### src/rtl/instr_fetch_unit.sv
// Instruction fetch stage: owns the PC, reads the instruction cache, and buffers
// {pc, instr} pairs in a small queue that decode drains with a valid/ready handshake.

module instr_fetch_unit_chk #(
    parameter int FQ_DEPTH = 2,
    parameter int CW       = 2
) (
    input  logic          clk,
    input  logic          rst,
    input  logic [CW-1:0] count,
    input  logic          pop
);

    a_no_overflow: assert property (@(posedge clk) disable iff (!rst)
        count <= CW'(FQ_DEPTH));

    a_no_empty_pop: assert property (@(posedge clk) disable iff (!rst)
        !(pop && (count == '0)));

endmodule

module instr_fetch_unit #(
    parameter logic [31:0] RESET_PC = 32'h0000_0000,
    parameter int          FQ_DEPTH = 2
) (
    input  logic                       clk,
    input  logic                       rst,
    output logic [31:0]                imem_addr,
    input  logic [31:0]                imem_rdata,
    input  logic                       redirect_valid,
    input  logic [31:0]                redirect_target,
    output logic                       if_valid,
    output logic [31:0]                if_instr,
    output logic [31:0]                if_pc,
    input  logic                       if_ready,
    output logic [$clog2(FQ_DEPTH):0]  fq_count,
    output logic                       fault,
    output logic [31:0]                fault_pc
);

    localparam int PW = $clog2(FQ_DEPTH);
    localparam int CW = PW + 1;
    localparam logic [CW-1:0] DEPTH_C = CW'(FQ_DEPTH);

    typedef enum logic [0:0] {
        ST_RUN   = 1'b0,
        ST_FAULT = 1'b1
    } state_t;

    state_t          state_r;
    state_t          state_nxt_s;
    logic [31:0]     pc_r;
    logic [31:0]     pc_nxt_s;
    logic [CW-1:0]   count_r;
    logic [CW-1:0]   count_nxt_s;
    logic [PW-1:0]   wr_ptr_r;
    logic [PW-1:0]   wr_ptr_nxt_s;
    logic [PW-1:0]   rd_ptr_r;
    logic [PW-1:0]   rd_ptr_nxt_s;
    logic            fault_r;
    logic            fault_nxt_s;
    logic [31:0]     fault_pc_r;
    logic [31:0]     fault_pc_nxt_s;
    logic [63:0]     fq_mem_r [FQ_DEPTH];
    logic [63:0]     head_s;
    logic            run_s;
    logic            pop_s;
    logic            push_s;

    assign imem_addr = pc_r;
    assign fq_count  = count_r;
    assign fault     = fault_r;
    assign fault_pc  = fault_pc_r;
    assign if_valid  = (count_r != '0);
    assign head_s    = fq_mem_r[rd_ptr_r];
    assign pop_s     = if_valid & if_ready;

    // Decode whether the FSM currently permits fetching.
    always_comb begin
        run_s = 1'b0;
        case (state_r)
            ST_RUN:   run_s = 1'b1;
            ST_FAULT: run_s = 1'b0;
            default:  run_s = 1'b0;
        endcase
    end

    // A full queue can still accept a fetch when decode drains the head this cycle.
    always_comb begin
        if (run_s && !redirect_valid) begin
            push_s = (count_r < DEPTH_C) || ((count_r == DEPTH_C) && pop_s);
        end else begin
            push_s = 1'b0;
        end
    end

    // Next-state and datapath update; a redirect flushes and overrides any fetch.
    always_comb begin
        state_nxt_s    = state_r;
        pc_nxt_s       = pc_r;
        count_nxt_s    = count_r;
        wr_ptr_nxt_s   = wr_ptr_r;
        rd_ptr_nxt_s   = rd_ptr_r;
        fault_nxt_s    = fault_r;
        fault_pc_nxt_s = fault_pc_r;
        if (redirect_valid) begin
            pc_nxt_s     = redirect_target;
            count_nxt_s  = '0;
            wr_ptr_nxt_s = '0;
            rd_ptr_nxt_s = '0;
            if (redirect_target[1:0] == 2'b00) begin
                state_nxt_s = ST_RUN;
                fault_nxt_s = 1'b0;
            end else begin
                state_nxt_s    = ST_FAULT;
                fault_nxt_s    = 1'b1;
                fault_pc_nxt_s = redirect_target;
            end
        end else begin
            if (push_s) begin
                pc_nxt_s     = pc_r + 32'd4;
                wr_ptr_nxt_s = wr_ptr_r + PW'(1);
            end else begin
                pc_nxt_s     = pc_r;
                wr_ptr_nxt_s = wr_ptr_r;
            end
            if (pop_s) begin
                rd_ptr_nxt_s = rd_ptr_r + PW'(1);
            end else begin
                rd_ptr_nxt_s = rd_ptr_r;
            end
            if (push_s && !pop_s) begin
                count_nxt_s = count_r + CW'(1);
            end else if (!push_s && pop_s) begin
                count_nxt_s = count_r - CW'(1);
            end else begin
                count_nxt_s = count_r;
            end
        end
    end

    // Control and status registers.
    always_ff @(posedge clk) begin
        if (!rst) begin
            state_r    <= ST_RUN;
            pc_r       <= RESET_PC;
            count_r    <= '0;
            wr_ptr_r   <= '0;
            rd_ptr_r   <= '0;
            fault_r    <= 1'b0;
            fault_pc_r <= 32'h0000_0000;
        end else begin
            state_r    <= state_nxt_s;
            pc_r       <= pc_nxt_s;
            count_r    <= count_nxt_s;
            wr_ptr_r   <= wr_ptr_nxt_s;
            rd_ptr_r   <= rd_ptr_nxt_s;
            fault_r    <= fault_nxt_s;
            fault_pc_r <= fault_pc_nxt_s;
        end
    end

    // Queue storage; each entry is {pc, instr}.
    always_ff @(posedge clk) begin
        if (!rst) begin
            for (int i = 0; i < FQ_DEPTH; i++) begin
                fq_mem_r[i] <= 64'h0;
            end
        end else if (push_s) begin
            fq_mem_r[wr_ptr_r] <= {pc_r, imem_rdata};
        end else begin
            fq_mem_r[wr_ptr_r] <= fq_mem_r[wr_ptr_r];
        end
    end

    // Head presentation; an empty queue shows zeros rather than stale data.
    always_comb begin
        if (count_r != '0) begin
            if_pc    = head_s[63:32];
            if_instr = head_s[31:0];
        end else begin
            if_pc    = 32'h0000_0000;
            if_instr = 32'h0000_0000;
        end
    end

    instr_fetch_unit_chk #(
        .FQ_DEPTH (FQ_DEPTH),
        .CW       (CW)
    ) u_chk (
        .clk   (clk),
        .rst   (rst),
        .count (count_r),
        .pop   (pop_s)
    );

endmodule

### config.mk
export PLATFORM = asap7
export DESIGN_NAME = instr_fetch_unit
export DESIGN_NICKNAME = d
export VERILOG_FILES = /design/src/rtl/instr_fetch_unit.sv
export SDC_FILE = /design/constraint.sdc
export NUM_CORES = 1
export LEC_CHECK = 0
export ABC_CLOCK_PERIOD_IN_PS = 520
export BUFFER_PORTS_ARGS = -buffer_cell BUFx4_ASAP7_75t_R
export CAP_MARGIN = 20
export CORE_ASPECT_RATIO = 0.7
export CORE_MARGIN = 1
export CORE_UTILIZATION = 40
export CORNER = TC
export CTS_BUF_LIST = BUFx16f_ASAP7_75t_R
export CTS_CLUSTER_SIZE = 28
export DETAILED_ROUTE_END_ITERATION = 6
export GPL_TIMING_DRIVEN = 0
export PLACE_DENSITY = 0.64
export SYNTH_ARGS = -nofsm -noshare
export SYNTH_HDL_FRONTEND = slang
export SYNTH_SLANG_ARGS = --single-unit
### constraint.sdc
# times in ps, capacitances in fF
create_clock -name clk -period 520 [get_ports clk]
set_clock_uncertainty 20 [all_clocks]
set_input_delay 130 -clock clk [delete_from_list [all_inputs] [get_ports clk]]
set_output_delay 130 -clock clk [all_outputs]
set_load 10 [all_outputs]
Yosys cells after proc, flatten, opt, wreduce, memory -nomap -nowiden:

Memories as Yosys holds them, arrays and structs flattened. A register that Yosys moved wholly into a read port is not among the register bits.
Index checks and enable logic that the tools add are counted.

* $add $sub $neg: 5
* magnitude comparators: 1
* equal/unequal tests: 2
* multiplexer cells: 22
* bitwise operators: 5
* reductions and logical operators: 16

Operators with widths (number)
* two-way mux 32 bit: 4
* two-way mux 64 bit: 2
* OR reduction 64 bit: 1
* adder 32 x 3 -> 32 bit (second input constant): 1
* two-way mux 1 bit: 13
* nonzero test 2 bit: 3
* logical AND 1 bit: 4
* two-way mux 2 bit: 2
* AND reduction 2 bit: 2
* logical NOT 1 bit: 3
* NOT 1 bit: 3
* adder 1 bit (second input constant): 2
* adder 2 x 1 -> 2 bit (second input constant): 1
* == test 2 bit (second input constant): 1
* logical NOT 2 bit: 1
* less-than comparator 2 bit (second input constant): 1
* case mux 1 bit (2 select lines): 1
* OR reduction 2 bit: 1
* subtractor 2 x 1 -> 2 bit (second input constant): 1
* bitwise AND 1 bit: 1
* logical OR 1 bit: 1
* inequality test 0 bit: 1
* bitwise OR 1 bit: 1

* register bits: 69
* memory bits (writable): 128
* input port bits: 68
* output and inout port bits: 132
* word-level logic and storage cells: 58
* memories kept: 1

Memories
* fq_mem_r: depth 2, bits a word 64, read ports 1, clocked after memory_dff 1, write ports 2, line 64 `logic [63:0] fq_mem_r [FQ_DEPTH];`

Longest topological paths before layout:

Gate-level depths: netlist of run 1.

* depth in word-level cells: 12
* mapped depth: 7
* depth with buffers taken out: 5

Least setup slack after synthesis of run 1:

No wires, ideal clock.

* path type: input to register
* from: input port if_ready
* to: memory fq_mem_r[1][48]
* setup time: 20.3 ps
* data arrival time: 343.2 ps
* path slack: 136.5 ps
* cell stages on the path: 7
* buffers on the path: 3
* cells stage by stage: BUFx2 > AO21x1 > AND4x1 > BUFx2 > AND2x2 > BUFx2 > AO21x1

RTL lines
* start: declaration: line 35 `input logic if_ready,`
* end: declaration: line 64

Worst setup path in the final report of run 1:

* from: register count_r[0] (netlist: fq_count[0])
* to: output port if_pc[24]

* cells in the longest elaborated chain, start to end: 2

RTL lines
* start: declaration: line 54 `logic [CW-1:0] count_r;`
* start signal: assignment: line 155 `count_r <= count_nxt_s;`
* nonzero test 2 bit: line 178 `if (count_r != '0) begin`
* two-way mux 32 bit: line 178
* end: declaration: line 34 `output logic [31:0] if_pc,`

Every way passes these cells.

==> results of run 1 <==
==> per-layer routing <==
metal | wire, um | vias to the layer above | track usage
M7 | 0 | - | 0
M6 | 0 | 0 | 0
M5 | 108 | 0 | 0.0230
M4 | 329 | 138 | 0.0320
M3 | 1550 | 684 | 0.185
M2 | 1520 | 5796 | 0.262
M1 | - | 3990 | -
==> worst max-delay path: stages, from the launching register on <==
cell,delay [ps]
DFFHQNx1_ASAP7_75t_R,49
BUFx2_ASAP7_75t_R,30
NAND2x1_ASAP7_75t_R,24
BUFx2_ASAP7_75t_R,40
BUFx2_ASAP7_75t_R,37
OA211x2_ASAP7_75t_R,45
BUFx4_ASAP7_75t_R,37
==> cell usage after synthesis <==
master,instances,area share
AOI22x1_ASAP7_75t_R,1,0.0011
OA21x2_ASAP7_75t_R,10,0.0077
AO31x2_ASAP7_75t_R,1,0.0018
NAND2x1_ASAP7_75t_R,110,0.073
OR5x1_ASAP7_75t_R,8,0.0071
OR3x1_ASAP7_75t_R,16,0.011
BUFx2_ASAP7_75t_R,93,0.051
NOR3x1_ASAP7_75t_R,3,0.0036
BUFx6f_ASAP7_75t_R,1,0.0011
AO22x1_ASAP7_75t_R,14,0.014
AO32x1_ASAP7_75t_R,50,0.044
INVx1_ASAP7_75t_R,168,0.056
AND2x2_ASAP7_75t_R,20,0.013
OR4x1_ASAP7_75t_R,12,0.0093
AO221x1_ASAP7_75t_R,2,0.0022
AND4x1_ASAP7_75t_R,1,0.00077
OA211x2_ASAP7_75t_R,99,0.087
OR2x2_ASAP7_75t_R,11,0.0073
AO21x1_ASAP7_75t_R,74,0.049
OAI21x1_ASAP7_75t_R,7,0.0062
AND3x1_ASAP7_75t_R,71,0.047
AOI21x1_ASAP7_75t_R,4,0.0035
DFFHQNx1_ASAP7_75t_R,198,0.44
OAI22x1_ASAP7_75t_R,32,0.035
BUFx3_ASAP7_75t_R,1,0.00066
XNOR2x2_ASAP7_75t_R,11,0.013
OR3x2_ASAP7_75t_R,1,0.00077
NOR2x1_ASAP7_75t_R,24,0.016
==> power by group <==
group          leakage [nW]  internal [mW]  switching, mW  total [mW]
sequential             44.1          0.483         0.0177       0.501
clock                  10.8          0.267          0.182       0.449
combinational           106         0.0798          0.126       0.206
==> through the flow <==
stage          setup slack (ps)  hold WS (ps)  cells  utilization  area [um^2]
6_report                   41.8          32.7   1380        0.496          162
5_1_grt                    25.0          34.9   1380        0.496          162
4_1_cts                    39.0          32.2   1380        0.496          162
3_5_place_dp               92.2          33.2   1351        0.474          155
3_3_place_gp               93.3          31.9   1351        0.474          155
2_1_floorplan               136          31.1   1043            -          132
==> sequential cells by signal, indices dropped and copies added (netlist names), named ones only <==
register / cells
rd_ptr_r: 1
fault: 1
fq_mem_r: 128
wr_ptr_r: 1
fault_pc: 32
fq_count: 2
imem_addr: 32
==> cell families (layout without fill, tap and decap cells) <==
group,Yosys count,in the layout,share of synthesized area
DFF,198,198,0.437
AOI/OAI and AO/OA,294,294,0.252
xor gates and xnor gates,11,11,0.0134
buffers and inverters,263,488,0.109
and+or+nand+nor,277,277,0.188
==> final timing paths <==
kind,start,endpoint,cells past startpoint
worst min-delay path,imem_addr[28]$_SDFFE_PN0P_,fq_mem_r[0][60]$_SDFFCE_PN0P_,1
worst max register to register,imem_addr[2]$_SDFFE_PN0P_,imem_addr[31]$_SDFFE_PN0P_,7
worst min register to register,imem_addr[28]$_SDFFE_PN0P_,fq_mem_r[0][60]$_SDFFCE_PN0P_,1
worst max-delay path,fq_count[0]$_SDFFE_PP0P_,if_pc[24],6
==> layout make-up <==
type / count / area share
plain buffers: 95 / 0.0432
clock buffers: 20 / 0.0395
clock inverters: 9 / 0.00359
inverters: 168 / 0.0453
multi-input cells: 582 / 0.369
flip-flops and latches: 198 / 0.356
well taps: 112 / 0.0201
repair buffers: 196 / 0.123
==> results by stage, run 1 <==
Setup path:
- The highest fanout seen on the critical path is 10.
- The class of the most critical setup path is reg -> out.
- The kind of start point of the critical path is a flip-flop.
- The reg2reg setup slack is 156 ps.
- The worst setup path is captured at an output pin.
- STA puts the critical path data required time at 370 ps.
- Data on the critical path arrives at its endpoint at 328 ps.

Detailed routing:
- Using the TritonRoute via totals, the vias-per-cell ratio works out to 7.69.
- The total wirelength of the detailed-routed design is 3510 um.
- The DRC marker count from the first detailed-route iteration is 223.
- In this run the remaining antenna-violating nets after routing total 0.
- The final route contains 10608 vias.
- After detailed routing, the number of remaining DRC violations is 0.
- The first detailed-routing pass ran for 4 iterations.
- The detailed-route wire length per cell is 2.54 um.

STA:
- The headroom to the max-slew limit is 0.720.
- The hold violation total from the final report is 0.
- The maximum clock frequency is 2.09 GHz.
- The final clock period utilization by the worst path is 0.920.
- The final setup violation count is 0.
- The final critical delay including setup and external delays is 478 ps.
- The actual transition at the worst max-transition pin is 89.5 ps.
- Summed over all failing endpoints, the final setup total negative slack is 0 ps.
- Setup repair after global routing left no endpoint under its margin.
- The number of max-slew violations in the final report was 0.

Layout:
- Across the whole layout, storage elements account for 57.7 um^2.
- In the layout the commonest cells are DFFHQNx1_ASAP7_75t_R, BUFx4_ASAP7_75t_R, INVx1_ASAP7_75t_R.
- The area added between synthesis and finish is 22.9%.
- The most frequent standard cell in the layout excluding fill and tap cells is DFFHQNx1_ASAP7_75t_R.
- In the final layout, the share of cells above drive strength 1 is 0.372.
- The net count of the finished layout is 1326.
- The area occupied by multi-input gates is 60.0 um^2.
- The repair_antennas step left the layout with diodes totalling 0.
- Fill cells in the final layout number 1765.

Power and ir drop:
- Overall power consumption after layout is estimated at 1.16 mW.
- The power per cell area is 7120 nW/um^2.
- In this run the static leakage power is 161 nW.
- The worst IR drop on VDD is 3000 uV.

Placement:
- The number of I/O port buffers is 196.
- The last weighted congestion value of the routability-driven placer is 0.575.
- Summed over all nets, the half-perimeter wirelength after detailed placement is 2640 um.

CTS:
- The number of buffers inserted to repair setup after CTS is 0.
- The later-pin clock latency in the skew report is 63 ps.
- The clock drives 198 sinks.
- The number of buffers between clock root and the deepest sink is 2.
- The tree is rooted in a BUFx16f_ASAP7_75t_R.
- The number of CTS-inserted buffers is 17.
- The CTS tree is built.
- The number of levels in the clock H-tree is 4.
- The number of hold buffers added after CTS was 0.
- The number of gates resized after cts is 0.
- The clock slew at the register clock pins of the worst setup and hold paths is 14 ps.

Global route:
- The all-layer global routing usage is 0.102.
- The wire length of the first global-routing pass is 5250 um.
- The via count of the first global-routing pass is 9573.
- Entering global routing, the biggest net connects 17 pins.
- Summed over all layers, the global routing overflow is 0.

Synth:
- The number of nets in the synthesized netlist is 1111.
- The number of distinct library cells after synthesis is 28.
- The area of the mapped netlist is 132 um^2.
- Of the synthesized area, sequential elements account for 0.437.
- Averaged over all synthesized cells, the footprint is 0.127 um^2.
- The number of flip-flops and latches in the synthesized netlist is 198.
- The yosys synthesis warning count is 1.
- The synthesized instance count is 1043.

Die:
- The total I/O pin count is 200.
- The placeable core area is 327 um^2.
- The die extent in x is 23.7 um.
- For this configuration, the core starts out at a cell density of 0.403.
- The initialized floorplan defines 56 standard-cell rows.
- The vertical die dimension is 17.2 um.
- The die covers 408 um^2.

Job:
- The number of max-capacitance violations reported is 0.

Run status:
- The flow ran to the end, and the final reports show no timing, DRC or antenna violations.

Hold path:
- The min-delay analysis places its worst path in the category reg -> reg.
Note: power is estimated with default switching activity, not from simulation.
==> run 2, diff against run 1 <==
--- a/config.mk
+++ b/config.mk
@@ -12,7 +12,6 @@
 export CORE_MARGIN = 1
 export CORE_UTILIZATION = 40
 export CORNER = TC
-export CTS_BUF_LIST = BUFx16f_ASAP7_75t_R
 export CTS_CLUSTER_SIZE = 28
 export DETAILED_ROUTE_END_ITERATION = 6
 export GPL_TIMING_DRIVEN = 0
==> run 2 against run 1 <==
Against the previous run: worst hold slack worse by 0.22 ps; die area unchanged; utilization up 0.21 points; via count down 0.54%; critical path depth unchanged; non-clock buffer count unchanged; sequential cell count unchanged; critical path type unchanged; critical endpoint is now if_pc[28]; largest cell class unchanged.
==> results by stage, run 2 (synthesized netlist as in run 1, its figures left out) <==
Placement:
- The pre-CTS worst setup slack is 92.2 ps (unchanged).
- The last weighted congestion value of the routability-driven placer came to 0.575 (unchanged).
- The number of I/O port buffers came to 196 (unchanged).
- The placed cell area is 155 um^2 (unchanged).
- The HPWL after detailed placement is 2640 um (unchanged).
- The placed instance count is 1351 (unchanged).

Global route:
- The pin count of the biggest net entering global routing is 17 (unchanged).
- The via count of the first global-routing pass is 9583 (+0.10%).
- The overflow left after global routing is 0 (unchanged).
- The all-layer global routing usage is 0.102 (-0.000185).
- The wire length of the first global-routing pass is 5250 um (-0.11%).

Setup path:
- The class of the most critical setup path is reg -> out.
- The arrival time at the worst endpoint is 348 ps (+20 ps).
- The largest individual stage delay along the critical path comes from the cell DFFHQNx1_ASAP7_75t_R.
- The highest fanout seen on the critical path came to 10 (unchanged).
- Among cell families on the critical path, the largest total delay comes from buffers and inverters.
- The critical path buffer and inverter count came to 4 (unchanged).
- The data required time of the critical path was 370 ps (about the same).
- The most numerous cell type found on the critical path is BUFx2_ASAP7_75t_R.
- The largest stage delay on the critical path is 49 ps (about the same).
- The kind of start point of the critical path is a flip-flop.
- STA classifies the critical path endpoint as an output pin.
- The signal on the critical path passes through BUFx2 > NAND2x1 > BUFx2 > BUFx2 > OA211x2 > BUFx4.

Detailed routing:
- The first-pass detailed-route iteration total was 4 (unchanged).
- The DRC violation count after routing was 0 (unchanged).
- The antenna violation net count after detailed routing came to 0 (unchanged).
- The M2 layer wirelength in the final routing is 1520 um (unchanged).
- The total wirelength of the detailed-routed design is 3500 um (-0.23%).
- The routed wire length on M3 is 1540 um (-0.45%).
- The DRC marker count from the first detailed-route iteration came to 191 (-14%).
- The total vias in the final route is 10551 (-0.54%).
- The detail-routed via count per cell came to 7.65 (-0.54%).
- The total length of routed M4 wires is 328 um (-0.30%).
- The detailed-route wire length per cell is 2.53 um (-0.23%).

Layout:
- The final cell count without fillers came to 1380 (unchanged).
- The top cell types in the final layout, fill and taps aside, are DFFHQNx1_ASAP7_75t_R, BUFx4_ASAP7_75t_R, INVx1_ASAP7_75t_R.
- Leaving out fill and tap cells, the most frequent cell in the layout is DFFHQNx1_ASAP7_75t_R.
- The area added between synthesis and finish is 23.4%.
- The flip-flop count of the largest register after layout came to 128 (unchanged).
- The final cell area excluding filler cells is 163 um^2 (+0.43%).
- The largest register by flop count is fq_mem_r.
- The share of post-route cells with drive strength above 1 is 0.373 (+0.000789).
- The net count of the finished layout is 1326 (unchanged).
- The antenna diode count came to 0 (unchanged).

CTS:
- The clock slew at the register clock pins of the worst setup and hold paths came to 15 ps (about the same).
- The number of gates resized after cts was 0 (unchanged).
- The number of levels in the clock H-tree is 4 (unchanged).
- The later-pin clock latency in the skew report was 80 ps (+17 ps).
- The number of CTS-inserted buffers was 17 (unchanged).
- The number of hold-repair buffers added at the cts stage came to 0 (unchanged).
- The CTS tree is built.
- The number of sinks driven by the clock tree is 198 (unchanged).
- The number of buffers inserted to repair setup after CTS is 0 (unchanged).
- The number of buffers between clock root and the deepest sink is 2 (unchanged).
- The cell sitting at the root of the clock tree is a BUFx8_ASAP7_75t_R.

STA:
- The headroom to the max-slew limit is 0.723 (+0.00294).
- The final critical-path setup slack is 22.0 ps (-19.8 ps).
- The number of max-slew violations in the final report was 0 (unchanged).
- The final setup violation count is 0 (unchanged).
- The actual transition at the worst max-transition pin was 88.5 ps (-0.939 ps).
- The hold violation total from the final report is 0 (unchanged).
- Setup repair after global routing left no endpoint under its margin.
- The maximum clock frequency is 2.01 GHz (-4.0%).
- The total negative setup slack came to 0 ps (unchanged).
- The final clock period utilization by the worst path is 0.958 (+0.0380).
- The final worst hold slack is 32.5 ps (-0.222 ps).
- The final critical delay including setup and external delays is 498 ps (+19.8 ps).

Die:
- The effective utilization at floorplan is 0.403 (unchanged).
- The number of cell rows came to 56 (unchanged).
- The area of the die is 408 um^2 (unchanged).
- The die extent in x came to 23.7 um (unchanged).
- The total I/O pin count is 200 (unchanged).
- The vertical die dimension is 17.2 um (unchanged).
- The placeable core area is 327 um^2 (unchanged).

Power and ir drop:
- The worst IR drop on VDD is 3120 uV (+3.9%).
- The power per cell area came to 7320 nW/um^2 (+2.8%).
- The static leakage is 162 nW (+0.72%).

Job:
- The number of max-capacitance violations reported was 0 (unchanged).

Hold path:
- The type of the tightest min-delay check is reg -> reg.

Run status:
- The flow ran to the end, and the final reports show no timing, DRC or antenna violations.
==> run 2: cell types whose count changed in the layout (fill, tap and decap cells not counted) <==
cell                 previous run  this run
INVx2_ASAP7_75t_R               5         0
BUFx16f_ASAP7_75t_R            20        16
BUFx24_ASAP7_75t_R              0         3
BUFx4f_ASAP7_75t_R              0         3
BUFx10_ASAP7_75t_R              0         2
BUFx2_ASAP7_75t_R              93        94
BUFx8_ASAP7_75t_R               0         1
INVx1_ASAP7_75t_R             169       168
==> run 2: path summary, 6_finish.rpt <==
path                              start                            end  slack, ps  cells past startpoint
min          imem_addr[28]$_SDFFE_PN0P_  fq_mem_r[0][60]$_SDFFCE_PN0P_         32                      1
max            fq_count[0]$_SDFFE_PP0P_                      if_pc[28]         22                      6
min reg2reg  imem_addr[28]$_SDFFE_PN0P_  fq_mem_r[0][60]$_SDFFCE_PN0P_         32                      1
max reg2reg   imem_addr[2]$_SDFFE_PN0P_     imem_addr[31]$_SDFFE_PN0P_        156                      7
==> run 2: final cells by class <==
class                      count  area, um^2
buffer                        95        7.01
timing repair buffer         196        20.0
tap                          112        3.27
inverter                     168        7.35
clock buffer                  26        7.45
sequential                   198        57.7
multi-input combinational    582        60.0
clock inverter                 3       0.248
fill                        1769         164
==> run 2: layer usage <==
metal,global-route usage,part of all wire,vias up
M2,0.261,0.44,5725
M7,0,0,-
M4,0.0320,0.094,138
M5,0.0227,0.031,0
M6,0,0,0
M3,0.185,0.44,698
M1,-,-,3990
==> run 2: report_power, final <==
group          switching [mW]  internal, mW  total, mW
Clock                   0.182         0.305      0.488
Combinational           0.126        0.0798      0.206
Sequential             0.0177         0.482      0.500
Total                   0.326         0.868       1.19
==> run 2: stage by stage <==
step / power [mW] / util
floorplan: 0.659 / -
global placement: 0.719 / 0.474
detailed placement: 0.719 / 0.474
CTS: 1.20 / 0.498
global route: 1.22 / 0.498
finish: 1.19 / 0.498
==> run 3, diff against run 2 <==
--- a/config.mk
+++ b/config.mk
@@ -5,6 +5,7 @@
 export SDC_FILE = /design/constraint.sdc
 export NUM_CORES = 1
 export LEC_CHECK = 0
+export ABC_AREA = 1
 export ABC_CLOCK_PERIOD_IN_PS = 520
 export BUFFER_PORTS_ARGS = -buffer_cell BUFx4_ASAP7_75t_R
 export CAP_MARGIN = 20
==> run 3 against run 2 <==
Against the previous run: via count shrank 6.0%; total power is 1.8% lower; fmax grew 1.2%; critical endpoint is now if_pc[9]; sequential share of layout area down 1.1 points; global-route usage decreased by 0.46 points; final cell count is 0.43% higher; clock power down 5.5%; synthesized cell count unchanged.
==> results by stage, run 3 <==
Placement:
- The placed cell area is 161 um^2 (+3.4%).
- The pre-CTS worst setup slack is 106 ps (+13.9 ps).
- The number of I/O port buffers came to 198 (+1.0%).
- The HPWL after detailed placement is 2600 um (-1.7%).
- The last weighted congestion value of the routability-driven placer came to 0.577 (+0.35%).
- The placed instance count was 1355 (+0.30%).

CTS:
- The number of sinks driven by the clock tree is 198 (unchanged).
- The number of hold-repair buffers added at the cts stage came to 0 (unchanged).
- The clock root buffer is BUFx8_ASAP7_75t_R.
- The later-pin clock latency in the skew report came to 80 ps (about the same).
- The number of buffers between clock root and the deepest sink is 2 (unchanged).
- The number of gates resized after cts is 0 (unchanged).
- The CTS tree is built.
- The number of CTS-inserted buffers came to 17 (unchanged).
- The clock slew at the register clock pins of the worst setup and hold paths came to 16 ps (about the same).
- The number of levels in the clock H-tree was 4 (unchanged).
- The number of buffers inserted to repair setup after CTS is 0 (unchanged).

Detailed routing:
- The DRC marker count from the first detailed-route iteration came to 183 (-4.2%).
- The detail-routed via count per cell was 7.16 (-6.4%).
- The first-pass detailed-route iteration total came to 4 (unchanged).
- The antenna violation net count after detailed routing is 0 (unchanged).
- The DRC violation count after routing is 0 (unchanged).
- The detailed-route wire length per cell is 2.42 um (-4.5%).
- The total vias in the final route came to 9919 (-6.0%).
- The total wirelength of the detailed-routed design is 3350 um (-4.1%).

Global route:
- The overflow left after global routing was 0 (unchanged).
- The via count of the first global-routing pass is 9220 (-3.8%).
- The all-layer global routing usage came to 0.0972 (-0.00455).
- The pin count of the biggest net entering global routing was 17 (unchanged).
- The wire length of the first global-routing pass came to 5090 um (-3.0%).

Setup path:
- The data required time of the critical path is 370 ps (about the same).
- The arrival time at the worst endpoint was 342 ps (-6 ps).
- The highest fanout seen on the critical path is 10 (unchanged).
- The sort of element at the end of the critical path is an output pin.
- The class of the most critical setup path is reg -> out.
- The kind of start point of the critical path is a flip-flop.

Synth:
- Among all flip-flop cells after synthesis, the most frequent one is DFFHQNx1_ASAP7_75t_R.
- The share of synthesized area occupied by flip-flops and latches is 0.421 (-0.0162).
- The number of distinct library cells after synthesis is 28 (unchanged).
- The number of nets in the synthesized netlist is 1111 (unchanged).
- The synthesized instance count came to 1043 (unchanged).
- The yosys synthesis warning count came to 1 (unchanged).
- The area share of the largest cell type after synthesis is 0.421 (-0.0162).
- The number of flip-flops and latches in the synthesized netlist is 198 (unchanged).
- The cell type with the highest aggregate area in the netlist is DFFHQNx1_ASAP7_75t_R.
- The area of the mapped netlist is 137 um^2 (+3.8%).
- The mean area per synthesized cell was 0.131 um^2 (+3.8%).
- Sorting the synthesized cells by area gives the leading types as DFFHQNx1_ASAP7_75t_R, AO22x2_ASAP7_75t_R, NAND2x1_ASAP7_75t_R, INVx1_ASAP7_75t_R, OA211x2_ASAP7_75t_R.
- The most frequently used cell type in the post-synthesis netlist is INVx1_ASAP7_75t_R.
- After synthesis, the most frequently instantiated cells are INVx1_ASAP7_75t_R, DFFHQNx1_ASAP7_75t_R, AO22x2_ASAP7_75t_R.
- The share of flip-flops with an asynchronous set or reset is 0 (unchanged).

Power and ir drop:
- The static leakage was 168 nW (+3.6%).
- The total power consumption of the routed design is 1.17 mW (-1.8%).
- The power per cell area is 6970 nW/um^2 (-4.8%).
- The worst IR drop on VDD was 3510 uV (+13%).

Layout:
- Compared with the post-synthesis result, the final layout area differs by 22.6%.
- The final cell count without fillers is 1386 (+0.43%).
- The antenna diode count is 0 (unchanged).
- The final core utilization is 0.495 (-0.00329).
- In the layout the commonest cells are INVx1_ASAP7_75t_R, DFFHQNx1_ASAP7_75t_R, BUFx4_ASAP7_75t_R.
- The library cell used most frequently in the layout, excluding fill and tap cells, is INVx1_ASAP7_75t_R.
- The net count of the finished layout was 1328 (+0.15%).
- The final cell area excluding filler cells is 168 um^2 (+3.1%).
- The flip-flop count of the largest register after layout is 128 (unchanged).
- The largest register by flop count is fq_mem_r.
- The share of post-route cells with drive strength above 1 is 0.461 (+0.0884).

STA:
- The final critical-path setup slack came to 28.1 ps (+6.10 ps).
- The final critical delay including setup and external delays was 492 ps (-6.10 ps).
- The actual transition at the worst max-transition pin is 90.7 ps (+2.21 ps).
- The final setup violation count is 0 (unchanged).
- The final worst hold slack is 43.3 ps (+10.8 ps).
- The final clock period utilization by the worst path is 0.946 (-0.0117).
- Setup repair after global routing left no endpoint under its margin.
- The number of max-slew violations in the final report is 0 (unchanged).
- The headroom to the max-slew limit is 0.716 (-0.00690).
- The total negative setup slack came to 0 ps (unchanged).
- The hold violation total from the final report is 0 (unchanged).
- The maximum clock frequency came to 2.03 GHz (+1.2%).

Die:
- The vertical die dimension was 17.5 um (+1.7%).
- The area of the die is 422 um^2 (+3.5%).
- The die extent in x is 24.1 um (+1.7%).
- The placeable core area is 340 um^2 (+3.8%).
- The total I/O pin count is 200 (unchanged).
- The effective utilization at floorplan came to 0.404 (about the same).
- The number of cell rows is 57 (+1.8%).

Hold path:
- The type of the tightest min-delay check is reg -> reg.

Job:
- The number of max-capacitance violations reported was 0 (unchanged).

Run status:
- The flow ran to the end, and the final reports show no timing, DRC or antenna violations.
-- run 3: cell type report --
cell class	count	area, um^2
clock buffers	24	6.58
flip-flops and latches	198	57.7
repair buffers	198	20.2
inverters	210	9.27
well taps	114	3.32
clock inverters	7	0.889
multi-input cells	567	64.0
plain buffers	68	6.18
fillers	1783	172
-- run 3: path summary, 6_finish.rpt --
kind	startpoint	to	slack, ps	cells after the start
max reg2reg	fq_count[1]$_SDFFE_PP0P_	fq_mem_r[0][9]$_SDFFCE_PN0P_	206	7
min reg2reg	fq_mem_r[1][51]$_SDFFCE_PN0P_	fq_mem_r[1][51]$_SDFFCE_PN0P_	43	2
min	fq_mem_r[1][51]$_SDFFCE_PN0P_	fq_mem_r[1][51]$_SDFFCE_PN0P_	43	2
max	fq_count[1]$_SDFFE_PP0P_	if_pc[9]	28	6
-- run 3: power by group --
group / leakage, nW / switching (mW) / total [mW] / internal (mW)
logic: 113 / 0.130 / 0.216 / 0.0852
registers: 44.1 / 0.0144 / 0.496 / 0.482
clock network: 11.1 / 0.187 / 0.461 / 0.273
total: 168 / 0.332 / 1.17 / 0.841
-- run 3: per-layer routing --
| layer | routed length (um) | GRT usage | up-vias |
|---|---|---|---|
| M3 | 1410 | 0.170 | 535 |
| M4 | 327 | 0.0382 | 113 |
| M1 | - | - | 3887 |
| M5 | 87 | 0.0202 | 0 |
| M7 | 0 | 0 | - |
| M2 | 1530 | 0.251 | 5384 |
| M6 | 0 | 0 | 0 |
-- run 3: worst max-delay path: stages, from the launching register on --
cell and delay (ps):
DFFHQNx1_ASAP7_75t_R 66, AND2x2_ASAP7_75t_R 26, INVx1_ASAP7_75t_R 12, BUFx2_ASAP7_75t_R 35
BUFx2_ASAP7_75t_R 38, OA211x2_ASAP7_75t_R 44, BUFx4_ASAP7_75t_R 38
-- run 3: cells by family after synthesis --
kind of cell	after synthesis	synth area share
flip-flops	198	0.421
AND/OR/NAND/NOR	214	0.143
buffers and inverters	278	0.113
XOR/XNOR	4	0.00468
AO/OA/AOI/OAI	349	0.319
